--- config.mk ---
export PLATFORM = ihp-sg13g2
export DESIGN_NAME = snn_mac_scheduler
export DESIGN_NICKNAME = d
export VERILOG_FILES = /design/src/rtl/snn_mac_scheduler.sv
export SDC_FILE = /design/constraint.sdc
export NUM_CORES = 1
export LEC_CHECK = 0
export ABC_CLOCK_PERIOD_IN_PS = 9650
export BUFFER_PORTS_ARGS = -buffer_cell sg13g2_buf_4
export CORE_MARGIN = 25
export CORE_UTILIZATION = 64
export CTS_BUF_LIST = sg13g2_buf_2 sg13g2_buf_4 sg13g2_buf_8
export DETAILED_ROUTE_END_ITERATION = 6
export GPL_TIMING_DRIVEN = 0
export PLACE_DENSITY = 0.9
export SYNTH_ARGS = -nofsm -noshare
export SYNTH_HDL_FRONTEND = slang
export SYNTH_SLANG_ARGS = --single-unit
export TNS_END_PERCENT = 100
--- constraint.sdc ---
create_clock -name clk -period 9.65 [get_ports clk]
set_input_delay 0.4825 -clock clk [delete_from_list [all_inputs] [get_ports clk]]
set_output_delay 0.4825 -clock clk [all_outputs]
set_load 0.1 [all_outputs]
--- src/rtl/snn_mac_scheduler.sv ---
// Spiking-neuron timestep scheduler: feeds NGROUP spike/weight groups to an external
// MAC, accumulates the tagged results, then applies leak, saturation and threshold.
module snn_mac_scheduler #(
  parameter int S      = 5,
  parameter int WIDTH  = 8,
  parameter int NGROUP = 4,
  parameter int LAT    = 3,
  parameter int VW     = 16
) (
  input  logic                        clk,
  input  logic                        rst_n,
  input  logic                        start,
  input  logic signed [VW-1:0]        thresh,
  input  logic [2:0]                  leak_shift,
  input  logic                        in_valid,
  output logic                        in_ready,
  input  logic [S-1:0]                in_spikes,
  output logic [$clog2(NGROUP)-1:0]   w_addr,
  input  logic [S*WIDTH-1:0]          w_data,
  output logic [S-1:0]                mac_pixels,
  output logic [S*WIDTH-1:0]          mac_weights,
  input  logic signed [WIDTH+2:0]     mac_sum,
  output logic signed [VW-1:0]        vmem,
  output logic                        spike_out,
  output logic                        spike_valid,
  output logic                        busy,
  output logic                        done,
  output logic [1:0]                  dbg_state
);

  localparam int AW  = $clog2(NGROUP);
  localparam int EXT = VW + 2 - (WIDTH + 3);
  localparam logic signed [VW+2:0] V_MAX = {4'b0000, {(VW-1){1'b1}}};
  localparam logic signed [VW+2:0] V_MIN = {4'b1111, {(VW-1){1'b0}}};

  typedef enum logic [1:0] {
    ST_IDLE   = 2'd0,
    ST_FEED   = 2'd1,
    ST_DRAIN  = 2'd2,
    ST_UPDATE = 2'd3
  } state_t;

  // Handshake: a group transfers on a rising edge where in_valid and in_ready are both 1;
  // in_ready is registered and high only in FEED, in_valid may be held high at any time.
  state_t                  r_state;
  logic                    r_in_ready;
  logic                    r_busy;
  logic                    r_done;
  logic                    r_spike_valid;
  logic                    r_spike_out;
  logic [AW-1:0]           r_cnt;
  logic [LAT-1:0]          r_tag;
  logic signed [VW+1:0]    r_acc;
  logic signed [VW-1:0]    r_vmem;
  logic [S-1:0]            r_pix;
  logic [S*WIDTH-1:0]      r_wts;

  logic                    w_accept;
  logic                    w_last;
  logic [LAT-1:0]          w_tag_next;
  logic signed [VW+1:0]    w_sum_ext;
  logic signed [VW+2:0]    w_vext;
  logic signed [VW+2:0]    w_leak;
  logic signed [VW+2:0]    w_acc_ext;
  logic signed [VW+2:0]    w_v;
  logic signed [VW-1:0]    w_v_sat;
  logic                    w_fire;

  assign w_accept   = in_valid & r_in_ready;
  assign w_last     = (r_cnt == AW'(NGROUP - 1));
  assign w_tag_next = {r_tag[LAT-2:0], w_accept};
  assign w_sum_ext  = {{EXT{mac_sum[WIDTH+2]}}, mac_sum};

  // Membrane update is evaluated at VW+3 bits so leak and acc can never wrap before clamping.
  assign w_vext    = {{3{r_vmem[VW-1]}}, r_vmem};
  assign w_leak    = (leak_shift == 3'd0) ? '0 : (w_vext >>> leak_shift);
  assign w_acc_ext = {r_acc[VW+1], r_acc};
  assign w_v       = w_vext - w_leak + w_acc_ext;

  always_comb begin
    w_v_sat = w_v[VW-1:0];
    if (w_v > V_MAX) begin
      w_v_sat = V_MAX[VW-1:0];
    end else if (w_v < V_MIN) begin
      w_v_sat = V_MIN[VW-1:0];
    end
  end

  assign w_fire = (w_v_sat >= thresh);

  always_ff @(posedge clk or negedge rst_n) begin
    if (!rst_n) begin
      r_state       <= ST_IDLE;
      r_in_ready    <= 1'b0;
      r_busy        <= 1'b0;
      r_done        <= 1'b0;
      r_spike_valid <= 1'b0;
      r_spike_out   <= 1'b0;
      r_cnt         <= '0;
      r_tag         <= '0;
      r_acc         <= '0;
      r_vmem        <= '0;
      r_pix         <= '0;
      r_wts         <= '0;
    end else begin
      r_pix         <= w_accept ? in_spikes : '0;
      r_wts         <= w_accept ? w_data : '0;
      r_done        <= 1'b0;
      r_spike_valid <= 1'b0;
      r_tag         <= w_tag_next;
      if (r_tag[LAT-1]) begin
        r_acc <= r_acc + w_sum_ext;
      end
      case (r_state)
        ST_IDLE: begin
          if (start) begin
            r_state    <= ST_FEED;
            r_in_ready <= 1'b1;
            r_busy     <= 1'b1;
            r_cnt      <= '0;
            r_tag      <= '0;
            r_acc      <= '0;
          end
        end
        ST_FEED: begin
          if (w_accept) begin
            r_cnt <= w_last ? '0 : r_cnt + 1'b1;
            if (w_last) begin
              r_state    <= ST_DRAIN;
              r_in_ready <= 1'b0;
            end
          end
        end
        ST_DRAIN: begin
          if (r_tag == '0) begin
            r_state <= ST_UPDATE;
          end
        end
        ST_UPDATE: begin
          r_vmem        <= w_fire ? '0 : w_v_sat;
          r_spike_out   <= w_fire;
          r_spike_valid <= 1'b1;
          r_done        <= 1'b1;
          r_busy        <= 1'b0;
          r_state       <= ST_IDLE;
        end
        default: r_state <= ST_IDLE;
      endcase
    end
  end

  assign in_ready    = r_in_ready;
  assign w_addr      = r_cnt;
  assign mac_pixels  = r_pix;
  assign mac_weights = r_wts;
  assign vmem        = r_vmem;
  assign spike_out   = r_spike_out;
  assign spike_valid = r_spike_valid;
  assign busy        = r_busy;
  assign done        = r_done;
  assign dbg_state   = r_state;

endmodule

Yosys cells after proc, flatten, opt, wreduce, memory -nomap -nowiden
Cells that the tools add are included.
{ "word_totals": {"output_inout_bits": 70, "register_bits": 90, "input_bits": 79} }
{ "classes": {"bitwise_logic": 1, "magnitude_cmp": 3, "addsub": 4, "mux": 26, "shifts": 1, "n_eq_ne": 8, "n_reduce_logical": 9} }
{ "ops": {"columns": ["op", "n"], "rows": [
  ["2-to-1 mux 18 bit", 3],
  ["2-to-1 mux 16 bit", 3],
  ["2-to-1 mux 40 bit", 1],
  ["adder 19 x 18 -> 19 bit", 1],
  ["greater-than comparator 19 x 16 -> 1 bit, second input constant", 1],
  ["< comparator 19 x 16 -> 1 bit, second input constant", 1],
  ["2-to-1 mux 19 bit", 1],
  [">>> shifter 19 x 3 -> 19 bit", 1],
  ["subtractor 16 x 19 -> 19 bit", 1],
  ["adder 18 x 11 -> 18 bit", 1],
  [">= comparator 16 bit", 1],
  ["2-to-1 mux 2 bit", 7],
  ["!= test 2 bit, second input constant", 4],
  ["case mux 2 bit (4 select lines)", 1],
  ["AND reduction 4 bit", 2],
  ["== test 2 bit, second input constant", 3],
  ["zero test 3 bit", 2],
  ["2-to-1 mux 3 bit", 2],
  ["2-to-1 mux 5 bit", 1],
  ["2-to-1 mux 1 bit", 4],
  ["case mux 1 bit (2 select lines)", 2],
  ["case mux 2 bit (2 select lines)", 1],
  ["nonzero test 2 bit", 2],
  ["AND reduction 3 bit", 1],
  ["5 further kinds", 5]
]} }

Depth between registers and ports, before layout
Gate-level depths: netlist (run 1).
{ "depth": {"depth_word": 9, "mapped_depth": 28, "mapped_depth_nobuf": 18} }

Least setup slack after synthesis (run 1)
Ideal clock, no wire load.
{ "synth_timing": {"kind": "reg-to-reg", "start": "reg r_vmem[13], in the netlist vmem[13]", "end": "reg r_spike_out, in the netlist spike_out", "arrival_time_ns": 3.515, "slack_ns": 6.019, "path_stages_with_launch": 25, "period_less_slack_ns": 3.631, "path_cell_list": "dfrbpq_1 > buf_4 > mux2_2 > mux4_1 > xnor2_1 > a221oi_1 > or4_1 > buf_4 > a221oi_1 > nor3_2 > o21ai_1 > nand2_1 > mux2_2 > a21o_1 > buf_8 > buf_4 > and3_1 > a221oi_1 > nand4_1 > or4_1 > a22oi_1 > or2_1 > buf_8 > buf_16 > and2_1"} }
{ "synth_via": {"elab_chain_cells": 8, "word_cells_on_any_way": 9, "cone_classes": "add/sub (2); order compare (3); shift (1); mux (3)"} }
{ "synth_rtl": {"columns": ["element", "line_no", "text"], "rows": [
  ["from (decl)", "54", "logic signed [VW-1:0] r_vmem;"],
  ["from (signal assigned)", "140", "r_vmem <= w_fire ? '0 : w_v_sat;"],
  [">>> shifter 19 x 3 -> 19 bit", "76", "assign w_leak = (leak_shift == 3'd0) ? '0 : (w_vext >>> leak_shift);"],
  ["2-to-1 mux 19 bit", "76", null],
  ["subtractor 16 x 19 -> 19 bit (*)", "78", "assign w_v = w_vext - w_leak + w_acc_ext;"],
  ["adder 19 x 18 -> 19 bit (*)", "78", null],
  ["< comparator 19 x 16 -> 1 bit", "84", "end else if (w_v < V_MIN) begin"],
  ["2-to-1 mux 16 bit", "84", null],
  ["2-to-1 mux 16 bit (*)", "82", "if (w_v > V_MAX) begin"],
  [">= comparator 16 bit (*)", "89", "assign w_fire = (w_v_sat >= thresh);"],
  ["to (signal assigned)", "141", "r_spike_out <= w_fire;"],
  ["to (decl)", "50", "logic r_spike_out;"]
]} }
Mark *: on every way between the ends. The rest lies on a longest branch, timed or not.
A chain may end at the register's enable or synchronous reset.

Worst setup path in the final report (run 1)
{ "layout_timing": {"start": "in leak_shift[0]", "end": "reg r_spike_out, in the netlist spike_out"} }
{ "layout_via": {"elab_chain_cells": 8, "word_cells_on_any_way": 10, "cone_classes": "add/sub (2); order compare (3); shift (1); mux (3); reduce/logical (1)"} }
{ "layout_rtl": {"columns": ["element", "line_no", "text"], "rows": [
  ["from (decl)", "14", "input logic [2:0] leak_shift,"],
  [">>> shifter 19 x 3 -> 19 bit or zero test 3 bit (tied branches)", "76", null],
  ["2-to-1 mux 19 bit (*)", "76", null],
  ["subtractor 16 x 19 -> 19 bit (*)", "78", null],
  ["adder 19 x 18 -> 19 bit (*)", "78", null],
  ["< comparator 19 x 16 -> 1 bit", "84", null],
  ["2-to-1 mux 16 bit", "84", null],
  ["2-to-1 mux 16 bit (*)", "82", null],
  [">= comparator 16 bit (*)", "89", null]
]} }
Marks and branches as above.

==> flow_summary.yaml, run 1 <==
clocking:
  postCtsSetupBuffers: 0
  cts_hold_buf: 0
  cts_tree: "done"
  clk_pin_slew_ns: 0.04
  cts_max_level: 4
  ctsLongestPathBuffers: 2
  clockRootBuffer: "buf_8"
  numClockSinks: 90
  cts_resized: 0
  cts_made_buffers: 17
  clk_latency_ns: 0.24
finish:
  drive_above_1_share: 0.169
  seqCellArea_um2: 4410
  synthToLayoutAreaGrowth_pct: 21.6
  final_util: 0.794
  n_antenna_cell: 0
  nFillCells: 913
  stdcell_count: 1212
  num-nets-final: 1287
  multi_input_area_um2: 8080
synth:
  synth_cell_type_count: 38
  netlist_instances: 989
  ys_ff_latch: 90
  ys_warn_count: 1
  avgSynthCellArea_um2: 13.8
  syn_area_um2: 13600
  synth_ff_type: "dfrbpq_1"
  synth_nets: 1068
  ys_seq_area_frac: 0.324
timing:
  fanout_violations: 1
  setup_slack_ns: 4.44
  final_max_slew_viol_count: 0
  fin_skew_ns: 0.00905
  whs_ns: 0.287
  finalSetupTns_ns: 0
  worstMarginPinSlew_ns: 0.373
  rsz0062_at_grt: "no"
  period_minus_slack_ns: 5.21
  max-slew-margin-rel: 0.851
  max_clock_freq_mhz: 192
  setup_violations: 0
  hold_viol_final: 0
  finalCritPeriodShare: 0.540
floorplan:
  nWellTaps: 0
  die_h_um: 196
  dieWidth_um: 196
  rows: 38
  pin_count: 149
  dieArea_um2: 38300
  start_util: 0.653
  coreArea_um2: 20800
global_routing:
  antenna_found_initial: 0
  grt_overflow: 0
  grt_max_degree: 17
  grt_usage: 0.118
  grt_pass1_vias: 7462
  grt_pass1_wl_um: 52200
worst_setup_path:
  crit_start: "leak_shift[0]"
  slowest_stage: "nor4_1"
  worstSetupPathType: "input port to flop"
  r2r-end: "spike_out$_DFFE_PN0P_"
  rr_worst_depth: 28
  r2r-start: "vmem[10]$_DFFE_PN0P_"
  worst_path_most_repeated_cell: "buf_1"
  end_kind: "flop"
  arrival_ns: 5.33
  rrSetupSlack_ns: 5.25
  cp_top_family: "buffers and inverters"
  critPathLaunchType: "input port"
  crit_path_max_fanout: 8
  worstPathRequired_ns: 9.76
  path_buf_inv: 16
  slowest_delay_ns: 0.29
placed_design:
  gp_congestion: 0.587
  port_buffers: 145
  hpwl_um: 27600
  dpl_worst_slack_ns: 4.26
  dp.cells: 1189
pwr:
  powerDensity_nw_per_um2: 181
  p_leak_nw: 385
  vdd_ir_drop_max_mv: 4.10
drt:
  highest_layer: "Metal5"
  post_drt_via_cell_ratio: 6.46
  metal4_length_um: 2570
  drt-metal2-wl_um: 16400
  wirelength_um: 34400
  drc_errors: 0
  ant_nets: 0
  dr.pass1.iters: 5
  vias: 7826
  wl_metal3_um: 15400
  drt_iter0_markers: 613
  wl_per_cell_um: 28.4
outcome:
  violations: "max-fanout violations"
  status: "finished, violations left"
worst_hold_path:
  hp-start: "r_tag[0]$_DFF_PN0_"
  hold_depth: 1
  min_path_type: "flop to flop"
  min_to: "r_tag[1]$_DFF_PN0_"
run:
  maxCapViolCount: 0
-- per-layer routing --
| metal | global-route usage | up-vias |
|---|---|---|
| Metal5 | 0 | - |
| Metal1 | - | 3883 |
| Metal2 | 0.292 | 3568 |
| Metal3 | 0.183 | 373 |
| Metal4 | 0.00935 | 2 |
-- power by group --
group          internal [mW]  switching [mW]
sequential             0.593          0.0282
clock                  0.130           0.106
combinational          0.851            1.29
total                   1.58            1.42
-- synthesized netlist by cell type, drive strengths merged (32+ instances only) --
| cell | n | share of area |
|---|---|---|
| o21ai | 86 | 0.057 |
| dfrbpq | 90 | 0.32 |
| a21oi | 59 | 0.040 |
| xnor2 | 56 | 0.060 |
| buf | 82 | 0.062 |
| a21o | 33 | 0.031 |
| nand2 | 86 | 0.046 |
| and2 | 92 | 0.061 |
| nor2 | 84 | 0.046 |
| inv | 50 | 0.020 |
| nand3 | 42 | 0.028 |
| nor3 | 32 | 0.023 |
-- worst max-delay path by stage --
stage / end / slack (ns) / depth (start not counted)
6_report: spike_out$_DFFE_PN0P_ / 4.44 / 34
5_1_grt: spike_out$_DFFE_PN0P_ / 4.05 / 34
4_1_cts: spike_out$_DFFE_PN0P_ / 4.49 / 34
3_5_place_dp: spike_out$_DFFE_PN0P_ / 4.26 / 34
3_3_place_gp: spike_out$_DFFE_PN0P_ / 5.66 / 24
2_1_floorplan: spike_out$_DFFE_PN0P_ / 6.02 / 24
-- cells by family after synthesis --
family          after synthesis  share of synthesized area
compound gates              222                      0.169
xor+xnor                     79                     0.0843
buf+inv                     132                     0.0819
flops                        90                      0.324
mux                          32                     0.0564
simple gates                434                      0.284
-- registers in the layout, indices dropped and copies added, names as in the netlist --
register     cells
busy             1
in_ready         1
mac_pixels       5
dbg_state        2
spike_valid      1
vmem            16
r_acc           18
spike_out        1
mac_weights     40
r_tag            3
w_addr           2
-- through the flow --
step | area (um^2) | power (mW)
after floorplan | 13600 | 2.28
after global placement | 15700 | 2.64
after detailed placement | 16100 | 2.72
after CTS | 16500 | 2.96
after global routing | 16500 | 3.21
final | 16500 | 3.00
-- layout make-up --
type,count,area share
buffer,82,0.0508
clock buffer,17,0.0242
clock inverter,6,0.00197
inverter,50,0.0166
multi-input combinational,767,0.488
sequential,90,0.267
timing repair buffer,200,0.151
-- cells in the final DEF, fill, tap and decap left out --
master | netlist | layout
a21o_1 | 33 | 33
a21oi_1 | 57 | 57
a21oi_2 | 2 | 2
a221oi_1 | 21 | 21
a22oi_1 | 23 | 23
and2_1 | 92 | 92
and3_1 | 6 | 6
and4_1 | 6 | 6
buf_1 | 55 | 110
buf_16 | 2 | 2
buf_2 | 9 | 9
buf_4 | 12 | 157
buf_8 | 4 | 21
dfrbpq_1 | 90 | 90
inv_1 | 49 | 55
inv_2 | 1 | 1
mux2_1 | 19 | 19
mux2_2 | 4 | 4
mux4_1 | 9 | 9
nand2_1 | 85 | 85
nand2_2 | 1 | 1
nand2b_1 | 14 | 14
nand3_1 | 42 | 42
nand3b_1 | 12 | 12
nand4_1 | 5 | 5
nor2_1 | 81 | 81
nor2_2 | 3 | 3
nor2b_1 | 17 | 17
nor3_1 | 29 | 29
nor3_2 | 3 | 3
nor4_1 | 5 | 5
nor4_2 | 2 | 2
o21ai_1 | 86 | 86
or2_1 | 19 | 19
or3_1 | 6 | 6
or4_1 | 6 | 6
xnor2_1 | 56 | 56
xor2_1 | 23 | 23
-- worst reg2reg max path: cells and delay by family, from the launching register on --
family / cells / stage delay (ns)
AO/OA/AOI/OAI: 6 / 0.93
XOR/XNOR: 1 / 0.29
buffers and inverters: 10 / 1.24
flip-flops: 1 / 0.19
multiplexers: 3 / 0.60
AND/OR/NAND/NOR: 8 / 1.02
Power figures use the tool's default switching activity.
==> inputs of run 2 (changes only) <==
ABC_AREA = 1   (was default)
ABC_CLOCK_PERIOD_IN_PS = 5470   (was 9650)
CORE_UTILIZATION = 57   (was 64)
PLACE_DENSITY = 0.84   (was 0.9)
clock period = 5.47 ns   (was 9.65 ns; I/O delays follow)
==> run 2 against run 1 <==
Against the previous run:
- the flow still finishes with violations (max-fanout violations)
- clock skew is essentially flat
- sequential share of layout area up 4.8 points
- non-clock buffer count decreased by 68
- cell count fell by 14%
- global-route usage decreased by 2.2 points
- die area down 5.8%
- design area decreased by 15%
- via count fell by 25%
- critical path type unchanged
- critical endpoint is now vmem[13]$_DFFE_PN0P_
==> flow_summary.yaml, run 2 <==
finish:
  final_cell_mix: "164 x nand2_1, 146 x buf_4, 90 x dfrbpq_1, 80 x inv_1, 78 x nor2b_1"
  nFillCells: 929
  seqCellArea_um2: 4410
  num-nets-final: 1123
  synthToLayoutAreaGrowth_pct: 25.3
  multi_input_area_um2: 5900
  mostFrequentLayoutCell: "nand2_1"
  drive_above_1_share: 0.222
  largest_reg_flops: 40
  n_antenna_cell: 0
pwr:
  power_switching_mw: 2.24
  powerDensity_nw_per_um2: 344
  clkPwrFrac: 0.083
  p_comb_frac: 0.650
  swShare: 0.465
  vdd_ir_drop_max_mv: 19.5
  p_int_mw: 2.57
  p_leak_nw: 406
  pwr-share-seq: 0.267
clocking:
  cts_made_buffers: 17
  clk_latency_ns: 0.23
  cts_hold_buf: 0
  cts_max_level: 4
  clk_pin_slew_ns: 0.03
  cts_tree: "done"
  numClockSinks: 90
  clockRootBuffer: "buf_8"
  ctsLongestPathBuffers: 2
worst_setup_path:
  rrSetupSlack_ns: 0.86
  worstSetupPathType: "input port to flop"
  cp-endpoint: "vmem[13]$_DFFE_PN0P_"
  arrival_ns: 5.04
  end_kind: "flop"
  critPathLaunchType: "input port"
  slowest_delay_ns: 0.24
  worst_path_most_repeated_cell: "nand2_2"
  crit_path_max_fanout: 8
  r2r-end: "vmem[13]$_DFFE_PN0P_"
  rr_worst_depth: 40
  slowest_stage: "buf_1"
  worstPathRequired_ns: 5.57
  crit_start: "leak_shift[0]"
  r2r-start: "vmem[9]$_DFFE_PN0P_"
synth:
  ys_ff_latch: 90
  synth_ff_type: "dfrbpq_1"
  ys_seq_area_frac: 0.395
  netlist_instances: 841
  synth_cell_type_count: 31
  synth_nets: 920
  synth_most_common_cell: "nand2_1"
  syn_area_um2: 11200
  synth_area_leaders: "dfrbpq_1 39%, nand2_1 11%, nor2b_1 6.3%"
  ys_warn_count: 1
  synth_top_area_frac: 0.395
  yosys-top-cells-count: "164 x nand2_1, 90 x dfrbpq_1, 78 x nor2b_1"
  synth_largest_area_cell: "dfrbpq_1"
  avgSynthCellArea_um2: 13.3
drt:
  dr.pass1.iters: 4
  wl_metal3_um: 11500
  wirelength_um: 25300
  metal4_length_um: 911
  post_drt_via_cell_ratio: 5.57
  drt-metal2-wl_um: 12900
  drt_iter0_markers: 352
  highest_layer: "Metal4"
  vias: 5835
  drc_errors: 0
  wl_per_cell_um: 24.2
  ant_nets: 0
global_routing:
  grt_usage: 0.0962
  grt_pass1_vias: 6004
  grt_pass1_wl_um: 39800
  antenna_found_initial: 0
  grt_max_degree: 17
  grt_overflow: 0
timing:
  rsz0062_at_grt: "no"
  setup_slack_ns: 0.534
  finalCritPeriodShare: 0.902
  setup_violations: 0
  fin_skew_ns: 0.00861
  max-slew-margin-rel: 0.865
  worstMarginPinSlew_ns: 0.338
  period_minus_slack_ns: 4.94
  fanout_violations: 1
  finalSetupTns_ns: 0
  hold_viol_final: 0
  max_clock_freq_mhz: 203
  final_max_slew_viol_count: 0
floorplan:
  coreArea_um2: 18900
  pin_count: 149
  die_h_um: 190
  dieWidth_um: 190
  rows: 36
  nWellTaps: 0
  start_util: 0.590
  dieArea_um2: 36100
run:
  maxCapViolCount: 0
placed_design:
  dpl_worst_slack_ns: 0.0693
  hpwl_um: 21400
  gp_congestion: 0.544
  port_buffers: 145
outcome:
  violations: "max-fanout violations"
  status: "finished, violations left"
worst_hold_path:
  min_path_type: "input port to flop"
[run 2: changes by cell type after synthesis, sizes merged, moves of 23 or more]
cell	previous run	this run
nor2b	17	92
a21o	33	5
and2	92	3
nand2	86	199
buf	82	30
mux2	23	0
nor3	32	6
inv	50	80
[run 2: worst min-delay path by stage]
stage | end | cells after the start | slack (ns) | from
after floorplan | r_tag[2]$_DFF_PN0_ | 2 | 0.25 | r_tag[1]$_DFF_PN0_
after global placement | r_tag[1]$_DFF_PN0_ | 2 | 0.26 | r_tag[0]$_DFF_PN0_
after detailed placement | r_tag[1]$_DFF_PN0_ | 2 | 0.27 | r_tag[0]$_DFF_PN0_
after CTS | mac_weights[9]$_DFF_PN0_ | 2 | 0.17 | w_data[9]
after global routing | mac_weights[32]$_DFF_PN0_ | 2 | 0.16 | w_data[32]
final | mac_weights[9]$_DFF_PN0_ | 2 | 0.19 | w_data[9]
[run 2: repair_timing]
item,CTS,global route
setup buffers,0,0
setup endpoints to repair,0,8
resized for setup,0,2
[run 2: worst max-delay path: cells and delay by family]
family	cells	cell delay [ns]
and+or+nand+nor	27	2.39
buffers and inverters	12	1.72
xor gates and xnor gates	3	0.36
AOI/OAI and AO/OA	3	0.31
[run 2: area by class of cell]
cell class / instances / area share
clock inverters: 6 / 0.00233
plain buffers: 30 / 0.0287
repair buffers: 184 / 0.171
multi-input cells: 641 / 0.422
flip-flops and latches: 90 / 0.315
clock buffers: 17 / 0.0287
inverters: 80 / 0.0327
[run 2: routing by layer]
metal / GRT usage / vias to the layer above
Metal1: - / 3153
Metal2: 0.230 / 2546
Metal3: 0.160 / 136
Metal4: 0.00283 / 0
Metal5: 0 / -
[run 2: kinds of logic after synthesis]
group,Yosys count,share of synthesized area
buffers and inverters,110,0.0769
AND/OR/NAND/NOR,444,0.334
XOR/XNOR,57,0.0741
flip-flops,90,0.395
AO/OA/AOI/OAI,140,0.120
[run 2: stage by stage]
step	total power [mW]	util	hold WS [ns]	area (um^2)	std cells
final	4.81	0.739	0.191	14000	1048
after global routing	5.16	0.739	0.162	14000	1048
after floorplan	3.68	-	0.255	11200	841
after CTS	4.81	0.739	0.173	14000	1048
after detailed placement	4.39	0.716	0.270	13600	1025
after global placement	4.28	0.701	0.259	13300	986
[run 2: power by group through the flow]
stage	clock [mW]	combinational, mW	sequential, mW
final	0.398	3.13	1.28
after global routing	0.429	3.43	1.30
after CTS	0.404	3.12	1.29
after detailed placement	0	3.10	1.29
after global placement	0	2.99	1.29
after floorplan	0	1.99	1.68
==> inputs of run 3 (changes only) <==
CORE_UTILIZATION = 47   (was 57)
PLACE_DENSITY = 0.71   (was 0.84)
==> run 3 against run 2 <==
Against the previous run:
- the run still ends with max-fanout violations unresolved
- total power down 0.34%
- via count down 0.69%
- critical path type unchanged
- die area up 15%
- clock power up 1%
- first-iteration DRC count down 21%
- sequential share of layout area about the same
- register-to-register slack worse by 0.05 ns
- highest routed layer unchanged
==> flow_summary.yaml, run 3 (synthesis gave the netlist of run 2 again) <==
outcome:
  status: "finished, violations left"
  violations: "max-fanout violations"
global_routing:
  grt_pass1_vias: 5991
  grt_pass1_wl_um: 39700
  grt_max_degree: 17
  grt_overflow: 0
  antenna_found_initial: 0
  grt_usage: 0.0839
floorplan:
  die_h_um: 204
  nWellTaps: 0
  start_util: 0.481
  rows: 40
  pin_count: 149
  coreArea_um2: 23200
  dieWidth_um: 204
  dieArea_um2: 41700
drt:
  wirelength_um: 25900
  drt-metal2-wl_um: 13300
  drc_errors: 0
  metal4_length_um: 503
  wl_per_cell_um: 24.7
  drt_iter0_markers: 277
  dr.pass1.iters: 4
  ant_nets: 0
  post_drt_via_cell_ratio: 5.52
  vias: 5795
  wl_metal3_um: 12100
finish:
  n_antenna_cell: 0
  synthToLayoutAreaGrowth_pct: 25.4
  drive_above_1_share: 0.222
  final_cell_mix: "164 x nand2_1, 146 x buf_4, 90 x dfrbpq_1, 80 x inv_1, 78 x nor2b_1"
  mostFrequentLayoutCell: "nand2_1"
  num-nets-final: 1124
  largest_reg_flops: 40
clocking:
  clk_latency_ns: 0.23
  numClockSinks: 90
  clk_pin_slew_ns: 0.03
  clockRootBuffer: "buf_8"
  cts_max_level: 4
  ctsLongestPathBuffers: 2
  cts_tree: "done"
  cts_made_buffers: 17
timing:
  rsz0062_at_grt: "no"
  max_clock_freq_mhz: 202
  setup_violations: 0
  finalCritPeriodShare: 0.905
  fin_skew_ns: 0.00425
  period_minus_slack_ns: 4.95
  setup_slack_ns: 0.517
  max-slew-margin-rel: 0.867
  worstMarginPinSlew_ns: 0.334
  whs_ns: 0.187
  finalSetupTns_ns: 0
  hold_viol_final: 0
  fanout_violations: 1
  final_max_slew_viol_count: 0
pwr:
  p_int_mw: 2.57
  powerDensity_nw_per_um2: 342
  pwr-share-seq: 0.269
  swShare: 0.463
  vdd_ir_drop_max_mv: 9.38
  power_switching_mw: 2.22
  p_leak_nw: 668
  clkPwrFrac: 0.084
  p_comb_frac: 0.648
placed_design:
  hpwl_um: 22000
  gp_congestion: 0.540
  port_buffers: 145
  dpl_worst_slack_ns: 0.0369
worst_setup_path:
  slowest_delay_ns: 0.24
  r2r-end: "vmem[14]$_DFFE_PN0P_"
  rrSetupSlack_ns: 0.81
  slowest_stage: "buf_1"
  rr_worst_depth: 47
  r2r-start: "vmem[2]$_DFFE_PN0P_"
  crit_path_max_fanout: 8
  worstSetupPathType: "input port to flop"
  worstPathRequired_ns: 5.59
  critPathLaunchType: "input port"
  end_kind: "flop"
  worst_path_most_repeated_cell: "nand2_2"
  arrival_ns: 5.07
worst_hold_path:
  hp-start: "w_data[28]"
  hold_depth: 2
  min_path_type: "input port to flop"
  min_to: "mac_weights[28]$_DFF_PN0_"
run:
  maxCapViolCount: 0
[run 3: final cells by class]
class,count,area (um^2)
Clock inverter,6,32.7
Multi-Input combinational cell,641,5900
Fill cell,1296,9220
Inverter,80,457
Timing Repair Buffer,185,2400
Sequential cell,90,4410
Buffer,30,401
Clock buffer,17,401
[run 3: timing repair]
item,4_1_cts,5_1_grt
gates resized for setup,0,2
hold buffers,0,0
setup endpoints to repair,0,8
setup buffers,0,0
[run 3: critical path, delay by kind of cell]
kind	cells	cell delay (ns)
AO/OA/AOI/OAI	3	0.29
XOR/XNOR	2	0.27
buffers and inverters	13	1.79
AND/OR/NAND/NOR	30	2.45
[run 3: worst max path at each step]
| stage | start | end | slack (ns) |
|---|---|---|---|
| CTS | leak_shift[0] | vmem[14]$_DFFE_PN0P_ | 0.29 |
| global route | leak_shift[0] | vmem[9]$_DFFE_PN0P_ | 0.007 |
| finish | leak_shift[0] | vmem[14]$_DFFE_PN0P_ | 0.52 |
| floorplan | vmem[2]$_DFFE_PN0P_ | vmem[13]$_DFFE_PN0P_ | 1.82 |
| detailed placement | leak_shift[0] | vmem[14]$_DFFE_PN0P_ | 0.04 |
| global placement | leak_shift[0] | vmem[9]$_DFFE_PN0P_ | 1.38 |
[run 3: stage by stage]
stage / cell area (um^2) / utilization / power [mW] / cells
after floorplan: 11200 / - / 3.68 / 841
after global placement: 13300 / 0.571 / 4.31 / 986
after detailed placement: 13600 / 0.584 / 4.40 / 1026
after CTS: 14000 / 0.603 / 4.81 / 1049
after global routing: 14000 / 0.603 / 5.16 / 1049
final: 14000 / 0.603 / 4.79 / 1049
[run 3: power groups by stage]
stage          Sequential (mW)  Clock [mW]  Combinational, mW
2_1_floorplan             1.68           0               1.99
3_3_place_gp              1.29           0               3.02
3_5_place_dp              1.30           0               3.10
4_1_cts                   1.29       0.410               3.11
5_1_grt                   1.31       0.435               3.42
6_report                  1.29       0.402               3.10
[run 3: metal layers]
layer,track usage,up-vias,share of wire
Metal3,0.142,77,0.47
Metal2,0.200,2558,0.51
Metal4,0,0,0.019
Metal5,0,-,0
Metal1,-,3160,-
